[src/rtl/vga_timing.sv]
// 640x480@60 raster timing: counters, blank/sync decodes, frame tick/count; VGA_CLK_DIV_EN halves pix_en from a 50 MHz clk.
// Counters step one clk after a pix_en edge, decodes are combinational on them; free-running source, no backpressure.
module vga_timing #(
  parameter int H_ACTIVE = 640,
  parameter int H_FP     = 16,
  parameter int H_SYNC   = 96,
  parameter int H_BP     = 48,
  parameter int V_ACTIVE = 480,
  parameter int V_FP     = 10,
  parameter int V_SYNC   = 2,
  parameter int V_BP     = 33
) (
  input  logic       clk,
  input  logic       rst,
  output logic       pix_en,
  output logic [9:0] column,
  output logic [8:0] row,
  output logic       blank_n,
  output logic       hsync,
  output logic       vsync,
  output logic       frame_tick,
  output logic [7:0] frame_count
);

  localparam int H_TOTAL = H_ACTIVE + H_FP + H_SYNC + H_BP;
  localparam int V_TOTAL = V_ACTIVE + V_FP + V_SYNC + V_BP;

  localparam logic [9:0] H_LAST     = 10'(H_TOTAL - 1);
  localparam logic [9:0] V_LAST     = 10'(V_TOTAL - 1);
  localparam logic [9:0] H_VIS      = 10'(H_ACTIVE);
  localparam logic [9:0] V_VIS      = 10'(V_ACTIVE);
  localparam logic [9:0] H_SYNC_BEG = 10'(H_ACTIVE + H_FP);
  localparam logic [9:0] H_SYNC_END = 10'(H_ACTIVE + H_FP + H_SYNC);
  localparam logic [9:0] V_SYNC_BEG = 10'(V_ACTIVE + V_FP);
  localparam logic [9:0] V_SYNC_END = 10'(V_ACTIVE + V_FP + V_SYNC);

  logic [9:0] h_count_q, h_count_d;
  logic [9:0] v_count_q, v_count_d;
  logic       frame_tick_q, frame_tick_d;
  logic [7:0] frame_count_q, frame_count_d;
  logic       h_last, v_last, frame_wrap;

`ifdef VGA_CLK_DIV_EN
  // Toggle divider: pix_en reads 0 in the first cycle after reset.
  logic div_q, div_d;

  assign div_d = ~div_q;

  always_ff @(posedge clk) begin
    if (!rst) begin
      div_q <= 1'b0;
    end else begin
      div_q <= div_d;
    end
  end

  assign pix_en = div_q;
`else
  assign pix_en = 1'b1;
`endif

  assign h_last     = (h_count_q == H_LAST);
  assign v_last     = (v_count_q == V_LAST);
  assign frame_wrap = pix_en & h_last & v_last;

  always_comb begin
    h_count_d     = h_count_q;
    v_count_d     = v_count_q;
    frame_tick_d  = frame_wrap;
    frame_count_d = frame_count_q;
    if (pix_en) begin
      if (!h_last) begin
        h_count_d = h_count_q + 10'd1;
      end else begin
        h_count_d = 10'd0;
        if (!v_last) begin
          v_count_d = v_count_q + 10'd1;
        end else begin
          v_count_d = 10'd0;
        end
      end
    end
    if (frame_wrap) begin
      frame_count_d = frame_count_q + 8'd1;
    end
  end

  always_ff @(posedge clk) begin
    if (!rst) begin
      h_count_q     <= 10'd0;
      v_count_q     <= 10'd0;
      frame_tick_q  <= 1'b0;
      frame_count_q <= 8'd0;
    end else begin
      h_count_q     <= h_count_d;
      v_count_q     <= v_count_d;
      frame_tick_q  <= frame_tick_d;
      frame_count_q <= frame_count_d;
    end
  end

  // Decodes come straight off the counter registers so they align with row/column.
  assign column      = h_count_q;
  assign row         = v_count_q[8:0];
  assign blank_n     = (h_count_q < H_VIS) && (v_count_q < V_VIS);
  assign hsync       = !((h_count_q >= H_SYNC_BEG) && (h_count_q < H_SYNC_END));
  assign vsync       = !((v_count_q >= V_SYNC_BEG) && (v_count_q < V_SYNC_END));
  assign frame_tick  = frame_tick_q;
  assign frame_count = frame_count_q;

endmodule

[config.mk]
export PLATFORM = asap7
export DESIGN_NAME = vga_timing
export DESIGN_NICKNAME = d
export VERILOG_FILES = /design/src/rtl/vga_timing.sv
export SDC_FILE = /design/constraint.sdc
export NUM_CORES = 1
export LEC_CHECK = 0
export ABC_CLOCK_PERIOD_IN_PS = 442
export BUFFER_PORTS_ARGS = -buffer_cell BUFx3_ASAP7_75t_R
export CAP_MARGIN = 20
export CELL_PAD_IN_SITES_DETAIL_PLACEMENT = 0
export CELL_PAD_IN_SITES_GLOBAL_PLACEMENT = 1
export CORE_ASPECT_RATIO = 0.75
export CORE_MARGIN = 1
export CORE_UTILIZATION = 39
export CORNER = WC
export CTS_BUF_LIST = BUFx4_ASAP7_75t_R
export CTS_CLUSTER_SIZE = 25
export DETAILED_ROUTE_END_ITERATION = 10
export HOLD_SLACK_MARGIN = 6.0
export PLACE_DENSITY_LB_ADDON = 0.12
export SLEW_MARGIN = 20
export SYNTH_ARGS = -nofsm -noshare
export SYNTH_HDL_FRONTEND = slang
export SYNTH_SLANG_ARGS = --single-unit
[constraint.sdc]
# times in ps, capacitances in fF
create_clock -name clk -period 442 [get_ports clk]
set_input_delay 66.3 -clock clk [delete_from_list [all_inputs] [get_ports clk]]
set_output_delay 66.3 -clock clk [all_outputs]
set_load 5 [all_outputs]
* After elaboration in Yosys (flattened, before gate mapping)
Index checks and enable logic that the tools add are counted.
** Storage, ports and cells
- Bits in registers :: 29
- Bits of input ports :: 2
- Output and inout port bits :: 32
- Logic and storage cells :: 24
** Operators by class
- Add/subtract/negate cells :: 3
- Order comparisons :: 6
- Equal/unequal tests :: 2
- Muxes and demuxes :: 1
- Bitwise gates (word level) :: 2
- Reductions and logical operators :: 6
** Operator list (count)
- adder 10 x 1 -> 10 bit (second input constant) :: 2
- equality test 10 bit (second input constant) :: 2
- less-than comparator 10 bit (second input constant) :: 2
- less-than comparator 10 x 9 -> 1 bit (second input constant) :: 2
- >= comparator 10 bit (second input constant) :: 1
- >= comparator 10 x 9 -> 1 bit (second input constant) :: 1
- two-way mux 10 bit :: 1
- adder 8 x 1 -> 8 bit (second input constant) :: 1
- logical AND 1 bit :: 3
- zero test 1 bit :: 2
- OR reduction 2 bit :: 1
- AND 1 bit :: 1
- inverter 1 bit :: 1

* Logic depth before layout (Yosys ltp)
Gate-level depths: netlist (run 1).
- Depth in word-level cells :: 3
- Depth in mapped cells :: 8
- Gate-level depth less buffers :: 5

* Least setup slack after synthesis (run 1)
Ideal clock, no wire load.
- Path type :: flip-flop to flip-flop
- Start point :: register h_count_q[4] (netlist: column[4])
- End point :: register v_count_q[4]
- Library setup time :: 29.2 ps
- Arrival :: 444.0 ps
- Required time :: 412.8 ps
- Setup slack :: -31.1 ps
- Cell stages (with the launch flop) :: 7
- Path buffers :: 1
- Clock period less this slack :: 473.1 ps
- Cell sequence :: DFFHQNx1 -> OR5x1 -> OR5x1 -> BUFx3 -> OR5x1 -> NAND2x1 -> AND3x2
** Between the ends
- Cells in the longest elaborated chain, start to end :: 1
** RTL lines
- start: declaration :: line 37 : logic [9:0] h_count_q, h_count_d;
- start signal: assignment :: line 95 : h_count_q <= h_count_d;
- equality test 10 bit :: line 62 : assign h_last = (h_count_q == H_LAST);
- end signal: assignment :: line 96 : v_count_q <= v_count_d;
- end: declaration :: line 38 : logic [9:0] v_count_q, v_count_d;
No other way between the ends.
A chain may end at the register's enable or synchronous reset.

* Worst setup path after layout (run 1)
- Start point :: register h_count_q[2] (netlist: column[2])
- End point :: register v_count_q[8]
Same word-level chain as after synthesis.

==> impl_metrics.yaml, run 1 <==
outcome:
  status: "complete, no violations"
cells_and_area:
  diodes: 0
  nets: 222
  drive_gt1_frac: 0.3545
  final_area_sq_um: 26.43
  final_util: 0.4989
  syn_to_final_growth_pct: 21.93
sta:
  rsz0062_at_grt: "false"
  setup_viol: 0
  max_freq_mhz: 2326
  worst_slew_pin_slew_ps: 144.8
  max_slew_margin: 0.5474
  clock_skew_ps: 3.877
  finalCritPeriodShare: 0.9729
  fin_tns_setup_ps: 0
  final-max-slew-violation-count: 0
  finalWorstSetupSlack_ps: 12.00
  fin_crit_ps: 430.0
  hold_viol_final: 0
drt:
  ant_nets: 0
  highest_layer: "M5"
  drt-m2-wl_um: 169
  drt_wl_total_um: 408
  route.detailed.drc: 0
  drt_iter0_markers: 24
  routed_via_density: 6.004
  drt_pass1_iterations: 3
  dr_total_vias: 1597
  wl_m4_um: 33
  wl_per_cell_um: 1.534
  wl_m3_um: 181
global_route:
  grt_max_degree: 31
  grt_pass1_wl_um: 664
  overflow: 0
  grt_pass1_vias: 1531
  track_usage: 0.05860
place:
  numPortBuffers: 32
  dp_hpwl_um: 317.8
  gp_congestion: 0.5220
  dp_slack_ps: -3.390
  placed_cell_area_sq_um: 25.66
power:
  power_density_nw_per_um2: 4062
  ir_drop_uv: 1588
  leakagePower_nw: 407.8
synth:
  yosysTopAreaCellShare: 0.3900
  synth_area_leaders: "DFFHQNx1, AND3x1, BUFx2"
  postSynthAreaPerCell_sq_um: 0.1191
  synth_most_common_cell: "INVx1"
  netlist_instances: 182
  syn_nets: 184
  synth_warnings: 1
  synth_cell_types: 25
  synth_top_area_cell: "DFFHQNx1"
  ys_ff_latch: 29
  synthFlopType: "DFFHQNx1"
  synthesis.area_sq_um: 21.68
  synthTopCellsByCount: "INVx1, DFFHQNx1, BUFx2"
  ys_seq_area_frac: 0.3900
  async_reset_ff_frac: 0
clock_tree:
  cts_max_level: 2
  cts_tree: "done"
  worstSkewPairLatency_ps: 76
  cts_num_sinks: 29
  cts_buffers: 5
  hold_buffers: 0
  clockBufferDepth: 2
  clockRootBuffer: "BUFx4"
  clkTransAtPathRegs_ps: 27
run:
  drv_cap: 0
floorplan:
  rows: 23
  core_sq_um: 52.98
  die_x_um: 10.61
  num_io_pins: 34
  dieArea_sq_um: 89.72
  start_util: 0.4092
  die_h_um: 8.457
worst_setup_path:
  worstPathMaxFanout: 11
  cp-end-kind: "register"
  critPathLaunchType: "register"
  critical_path_class: "register to register"
  required_ps: 501
  cp.arrival_ps: 489
hold_path:
  holdCritPathClass: "input port to register"
==> worst max-delay path: stages (launching register included) <==
cell and delay (ps):
DFFHQNx1 82, OR5x1 81, OR5x2 108, OR5x1 85, XNOR2x1 24, AND2x4 31
==> power by group <==
part | leakage (nW) | switching, mW | total [mW] | internal, mW
combinational | 324 | 0.00351 | 0.00607 | 0.00223
sequential | 73.4 | 0.000254 | 0.0621 | 0.0617
clock | 10.6 | 0.0197 | 0.0392 | 0.0195
total | 408 | 0.0235 | 0.107 | 0.0835
==> per-layer routing <==
metal  track usage  vias to the layer above
M4         0.02648                       28
M6               0                        0
M1               -                      662
M7               0                        -
M3          0.1064                       72
M2          0.1279                      835
M5         0.02760                        0
==> flip-flops by register name (all words and copies together), names as in the netlist <==
signal	cells
column	10
v_count_q	10
frame_count	8
frame_tick	1
==> layout make-up <==
class / count / area, sq um
flip-flops and latches: 29 / 8.456
fillers: 301 / 26.55
well taps: 46 / 1.341
clock buffers: 6 / 0.6124
tie cells: 1 / 0.04374
inverters: 31 / 1.356
clock inverters: 1 / 0.05832
multi-input cells: 101 / 10.37
repair buffers: 51 / 4.199
==> logic make-up (layout without fill, tap and decap cells) <==
family                    Yosys count  count (layout)  share of synthesized area
and+or+nand+nor                    77              77                     0.3369
buffers and inverters              51              89                     0.1305
DFF                                29              29                     0.3900
AOI/OAI and AO/OA                  16              16                    0.07935
xor gates and xnor gates            8               8                    0.06120
other                               1               1                   0.002017
==> metrics by stage <==
| stage | hold WS (ps) | power (mW) | cells |
|---|---|---|---|
| 2_1_floorplan | 80.66 | 0.06880 | 182 |
| 3_3_place_gp | 83.64 | 0.07034 | 258 |
| 3_5_place_dp | 85.33 | 0.07041 | 258 |
| 4_1_cts | 51.79 | 0.1079 | 265 |
| 5_1_grt | 52.48 | 0.1099 | 266 |
| 6_report | 52.11 | 0.1074 | 266 |
==> what timing repair did <==
action,in CTS,in global routing
setup buffers,0,1
setup endpoints to repair,3,5
resized for setup,1,1
pin swaps,0,2
==> worst paths after layout <==
check        slack (ps)           start              to  cells past startpoint
min reg2reg          86  frame_count[2]  frame_count[2]                      1
max reg2reg          12       column[2]    v_count_q[8]                      5
max                  12       column[2]    v_count_q[8]                      5
min                  52             rst       column[4]                      2
==> cells in the final DEF (no fill, tap or decap), types with 3 or more instances in the layout <==
master    netlist  layout
BUFx3           1      33
INVx1          31      31
DFFHQNx1       29      29
BUFx2          19      18
AND3x1         17      17
OR3x1          12      12
NAND2x1        10      10
OR4x1           7       7
OAI21x1         7       7
AND2x2          6       6
AND4x1          6       6
BUFx4           0       6
AO21x1          5       5
NOR2x1          5       5
OR5x1           5       4
XNOR2x2         4       4
XNOR2x1         3       3
OR2x2           3       3
AND5x1          3       3
OA211x2         3       3
Note: power is estimated with default switching activity, not from simulation.
==> inputs of run 2 (changes only) <==
--- a/config.mk
+++ b/config.mk
@@ -8,11 +8,11 @@
 export ABC_CLOCK_PERIOD_IN_PS = 442
 export BUFFER_PORTS_ARGS = -buffer_cell BUFx3_ASAP7_75t_R
 export CAP_MARGIN = 20
-export CELL_PAD_IN_SITES_DETAIL_PLACEMENT = 0
-export CELL_PAD_IN_SITES_GLOBAL_PLACEMENT = 1
+export CELL_PAD_IN_SITES_DETAIL_PLACEMENT = 2
+export CELL_PAD_IN_SITES_GLOBAL_PLACEMENT = 2
 export CORE_ASPECT_RATIO = 0.75
 export CORE_MARGIN = 1
-export CORE_UTILIZATION = 39
+export CORE_UTILIZATION = 32
 export CORNER = WC
 export CTS_BUF_LIST = BUFx4_ASAP7_75t_R
 export CTS_CLUSTER_SIZE = 25
==> run 2 against run 1 <==
Clock skew rose by 0.37 ps. Sequential power about the same. Sequential share of layout area down 0.91 points. Die area up 17%. Count of clock-buffer cells in the layout is 2 higher. Largest power group unchanged. Critical path depth stayed put. Via count is 3.3% higher.
==> impl_metrics.yaml, run 2 (synthesis gave the netlist of run 1 again) <==
outcome:
  status: "complete, no violations"
clock_tree:
  worstSkewPairLatency_ps: 77
  clkTransAtPathRegs_ps: 29
  cts_buffers: 5
  hold_buffers: 0
  cts_tree: "done"
  clockBufferDepth: 2
  clockRootBuffer: "BUFx4"
  cts_num_sinks: 29
  cts_max_level: 2
worst_setup_path:
  slowest_delay_ps: 88
  cp_num_cells: 5
  worstPathMaxFanout: 5
  critical_path_class: "register to output pin"
  critPathBufInv: 3
  required_ps: 376
  ff2ff_path_depth: 5
  path_cells: "BUFx3 > INVx1 > OR4x1 > OR3x1 > BUFx3"
  cp-end-kind: "output pin"
  slowest_stage: "DFFHQNx1"
  critPathLaunchType: "register"
  critPathTopFamily: "simple AND/OR/NAND/NOR gates"
  cp_common_cell: "BUFx3"
  cp.arrival_ps: 367
place:
  gp_congestion: 0.5337
  numPortBuffers: 32
  placed_cell_area_sq_um: 26.27
  dp_hpwl_um: 377.8
cells_and_area:
  syn_to_final_growth_pct: 25.49
  nets: 228
  drive_gt1_frac: 0.3744
  n_fill_cell: 426
  final_area_sq_um: 27.21
  final_cell_mix: "BUFx3, INVx1, DFFHQNx1, BUFx2, AND3x1"
  final_common_cell: "BUFx3"
  diodes: 0
power:
  power_uw: 113.8
  p_switching_uw: 24.16
  pwr-share-clk: 0.401
  power_density_nw_per_um2: 4183
  comb_power_share: 0.054
  switching_share: 0.2123
  power_frac_seq: 0.545
  ir_drop_uv: 1042
  cell_internal_pwr_uw: 89.22
  leakagePower_nw: 420.4
drt:
  route.detailed.drc: 0
  dr_total_vias: 1649
  drt_pass1_iterations: 3
  drt_iter0_markers: 5
  ant_nets: 0
  drt_wl_total_um: 475
  wl_per_cell_um: 1.703
  routed_via_density: 5.910
global_route:
  grt_max_degree: 31
  overflow: 0
  grt_pass1_vias: 1709
  track_usage: 0.05755
  grt_pass1_wl_um: 783
hold_path:
  holdCritPathClass: "input port to register"
  worstHoldPathCells: 2
floorplan:
  die_h_um: 9.128
  start_util: 0.3268
  core_sq_um: 66.34
  rows: 26
  die_x_um: 11.50
  num_io_pins: 34
  dieArea_sq_um: 105.0
sta:
  fin_crit_ps: 433.5
  hold_viol_final: 0
  max_freq_mhz: 2307
  setup_viol: 0
  clock_skew_ps: 4.249
  rsz0062_at_grt: "true"
  final-max-slew-violation-count: 0
  fin_tns_setup_ps: 0
  finalCritPeriodShare: 0.9808
  worst_slew_pin_slew_ps: 148.6
  max_slew_margin: 0.5356
run:
  drv_cap: 0
-- run 2: cell types whose count changed in the layout (fill, tap and decap cells not counted) --
cell and delta:
BUFx2 +5, BUFx3 +1, BUFx4 +2, INVx2 -1
-- run 2: worst reg2reg max path: stages (launching register included) --
cell and delay [ps]:
DFFHQNx1 84, OR5x1 82, OR5x2 103, OR4x1 77, XNOR2x1 22, AND3x1 39
-- run 2: final timing paths --
check | from | to | slack, ps
max reg2reg | column[3] | v_count_q[3] | 15
min | rst | v_count_q[5] | 51
max | v_count_q[2] | vsync | 8
min reg2reg | frame_count[2] | frame_count[2] | 88
-- run 2: stage by stage --
stage	hold WS, ps	util	cells	worst slack, ps
after global routing	54.18	0.4101	279	-1.547
after CTS	52.26	0.4086	278	1.258
final	50.84	0.4101	279	8.482
after floorplan	80.66	-	182	-21.70
after detailed placement	87.36	0.3960	270	-5.240
after global placement	84.67	0.3960	270	5.465
-- run 2: layout make-up --
class	count	area (sq um)	share of cell area
Tap cell	52	1.516	0.05573
Tie cell	1	0.04374	0.001608
Timing Repair Buffer	57	4.651	0.1710
Inverter	31	1.356	0.04984
Sequential cell	29	8.456	0.3108
Clock buffer	8	0.8165	0.03001
Multi-Input combinational cell	101	10.37	0.3810
-- run 2: layer usage --
metal / global-route usage / share of wire / wire (um) / up-vias
M7: 0 / 0 / 0 / -
M6: 0 / 0 / 0 / 0
M5: 0.01841 / 0.032 / 15 / 0
M4: 0.02334 / 0.057 / 27 / 26
M3: 0.1150 / 0.48 / 228 / 58
M2: 0.1230 / 0.43 / 203 / 890
M1: - / - / - / 675
-- run 2: repair_timing --
item | CTS | global route
setup buffers | 0 | 1
endpoints found under the hold margin | 0 | 0
gates cloned | 0 | 0
resized for setup | 1 | 2
endpoints found under the setup margin | 3 | 4
pin swaps | 0 | 3
-- run 2: power by group through the flow --
stage	clock [mW]	combinational, mW	sequential, mW
3_3_place_gp	0	0.00610	0.0643
3_5_place_dp	0	0.00615	0.0643
4_1_cts	0.0465	0.00618	0.0620
5_1_grt	0.0483	0.00647	0.0620
6_report	0.0456	0.00610	0.0621
2_1_floorplan	0	0.00412	0.0647
==> inputs of run 3 (changes only) <==
--- a/config.mk
+++ b/config.mk
@@ -10,7 +10,6 @@
 export CAP_MARGIN = 20
 export CELL_PAD_IN_SITES_DETAIL_PLACEMENT = 2
 export CELL_PAD_IN_SITES_GLOBAL_PLACEMENT = 2
-export CORE_ASPECT_RATIO = 0.75
 export CORE_MARGIN = 1
 export CORE_UTILIZATION = 32
 export CORNER = WC
==> run 3 against run 2 <==
Combinational power rose by 0.7%. Final cell count rose by 0.72%. Maximum frequency barely moved. Routed wire length rose by 4.8%. Design area fell by 1.0%. Core utilization fell by 0.24 points. Non-clock buffer count fell by 5. Power fell by 4.5%. Die area fell by 0.32%. Critical endpoint unchanged. Register-to-register slack got worse by 2 ps. Clock power fell by 11%. Sequential share of layout area rose by 0.32 points.
==> impl_metrics.yaml, run 3 (synthesis gave the netlist of run 1 again) <==
outcome:
  status: "complete, no violations"
clock_tree:
  cts_max_level: 2
  cts_num_sinks: 29
  clockBufferDepth: 2
  clkTransAtPathRegs_ps: 30
  worstSkewPairLatency_ps: 77
  clockRootBuffer: "BUFx4"
  cts_tree: "done"
  cts_buffers: 5
worst_setup_path:
  setup.worst_path.start: "v_count_q[5]"
  ff2ff_path_depth: 5
  required_ps: 376
  reg2reg_from: "column[3]"
  cp-end-kind: "output pin"
  reg2reg_slack_ps: 14
  reg2reg_to: "v_count_q[8]"
  cp.arrival_ps: 367
  worstPathMaxFanout: 6
  worstSetupEndpoint: "vsync"
  critical_path_class: "register to output pin"
  critPathLaunchType: "register"
cells_and_area:
  nets: 223
  layout.cells.non_filler: 281
  final_cell_mix: "BUFx3, INVx1, DFFHQNx1, BUFx2, AND3x1"
  drive_gt1_frac: 0.3575
  final_common_cell: "BUFx3"
  syn_to_final_growth_pct: 24.21
  diodes: 0
sta:
  fin_crit_ps: 433.3
  max_slew_margin: 0.5460
  clock_skew_ps: 4.311
  setup_viol: 0
  max_freq_mhz: 2308
  worst_slew_pin_slew_ps: 145.3
  whs_ps: 50.55
  hold_viol_final: 0
  rsz0062_at_grt: "true"
  finalCritPeriodShare: 0.9804
  fin_tns_setup_ps: 0
  final-max-slew-violation-count: 0
place:
  dp_hpwl_um: 388.1
  placed_cells: 273
  gp_congestion: 0.5365
  numPortBuffers: 32
global_route:
  grt_pass1_vias: 1763
  track_usage: 0.06363
  grt_pass1_wl_um: 817
  overflow: 0
  grt_max_degree: 31
drt:
  wl_m4_um: 33
  drt-m2-wl_um: 183
  route.detailed.drc: 0
  wl_m3_um: 260
  ant_nets: 0
  dr_total_vias: 1675
  routed_via_density: 5.961
  drt_iter0_markers: 30
  drt_wl_total_um: 498
  wl_per_cell_um: 1.772
  drt_pass1_iterations: 3
floorplan:
  num_io_pins: 34
  die_x_um: 10.23
  start_util: 0.3283
  dieArea_sq_um: 104.7
  core_sq_um: 66.05
  die_h_um: 10.23
  rows: 30
power:
  power_density_nw_per_um2: 4034
  leakagePower_nw: 409.4
  power_uw: 108.6
  ir_drop_uv: 1015
run:
  drv_cap: 0
hold_path:
  holdCritPathClass: "input port to register"
==> run 3: routing by layer <==
| metal | track usage | vias to the layer above | part of all wire |
|---|---|---|---|
| M1 | - | 663 | - |
| M2 | 0.1200 | 913 | 0.37 |
| M3 | 0.1402 | 72 | 0.52 |
| M4 | 0.02845 | 27 | 0.066 |
| M5 | 0.01877 | 0 | 0.042 |
| M6 | 0 | 0 | 0 |
| M7 | 0 | - | 0 |
==> run 3: critical path, cell delays in order (launching register included) <==
cell	delay, ps
DFFHQNx1	84
BUFx3	42
OR4x1	74
OR3x1	51
BUFx3	37
==> run 3: how the worst min path moves through the flow <==
stage | endpoint | slack, ps | startpoint | depth (start not counted)
after floorplan | frame_count[2] | 81 | frame_count[2] | 1
after global placement | frame_count[2] | 84 | frame_count[2] | 1
after detailed placement | frame_count[2] | 87 | frame_count[2] | 1
after CTS | column[2] | 51 | rst | 2
after global routing | frame_count[1] | 52 | rst | 2
final | frame_count[2] | 51 | rst | 3
==> run 3: stage by stage <==
step	utilization	area, sq um	setup slack [ps]
2_1_floorplan	-	21.70	-21.70
3_3_place_gp	0.3958	26.14	10.21
3_5_place_dp	0.3958	26.14	0.8304
4_1_cts	0.4060	26.81	0.5360
5_1_grt	0.4077	26.93	-3.022
6_report	0.4077	26.93	8.662
==> run 3: area by class of cell <==
class / instances / area, sq um
Fill cell: 440 / 39.12
Multi-Input combinational cell: 101 / 10.37
Sequential cell: 29 / 8.456
Timing Repair Buffer: 52 / 4.287
Tap cell: 60 / 1.750
Inverter: 31 / 1.356
Clock buffer: 6 / 0.6124
Clock inverter: 1 / 0.05832
Tie cell: 1 / 0.04374
==> run 3: timing repair <==
item / 4_1_cts / 5_1_grt
gates resized for setup: 0 / 3
endpoints found under the setup margin: 1 / 2
hold buffers: 0 / 0
setup buffers: 0 / 1
pin swaps: 1 / 2
==> run 3: power by group <==
part / internal (mW) / switching (mW)
clock: 0.0195 / 0.0209
sequential: 0.0617 / 0.000266
combinational: 0.00223 / 0.00358
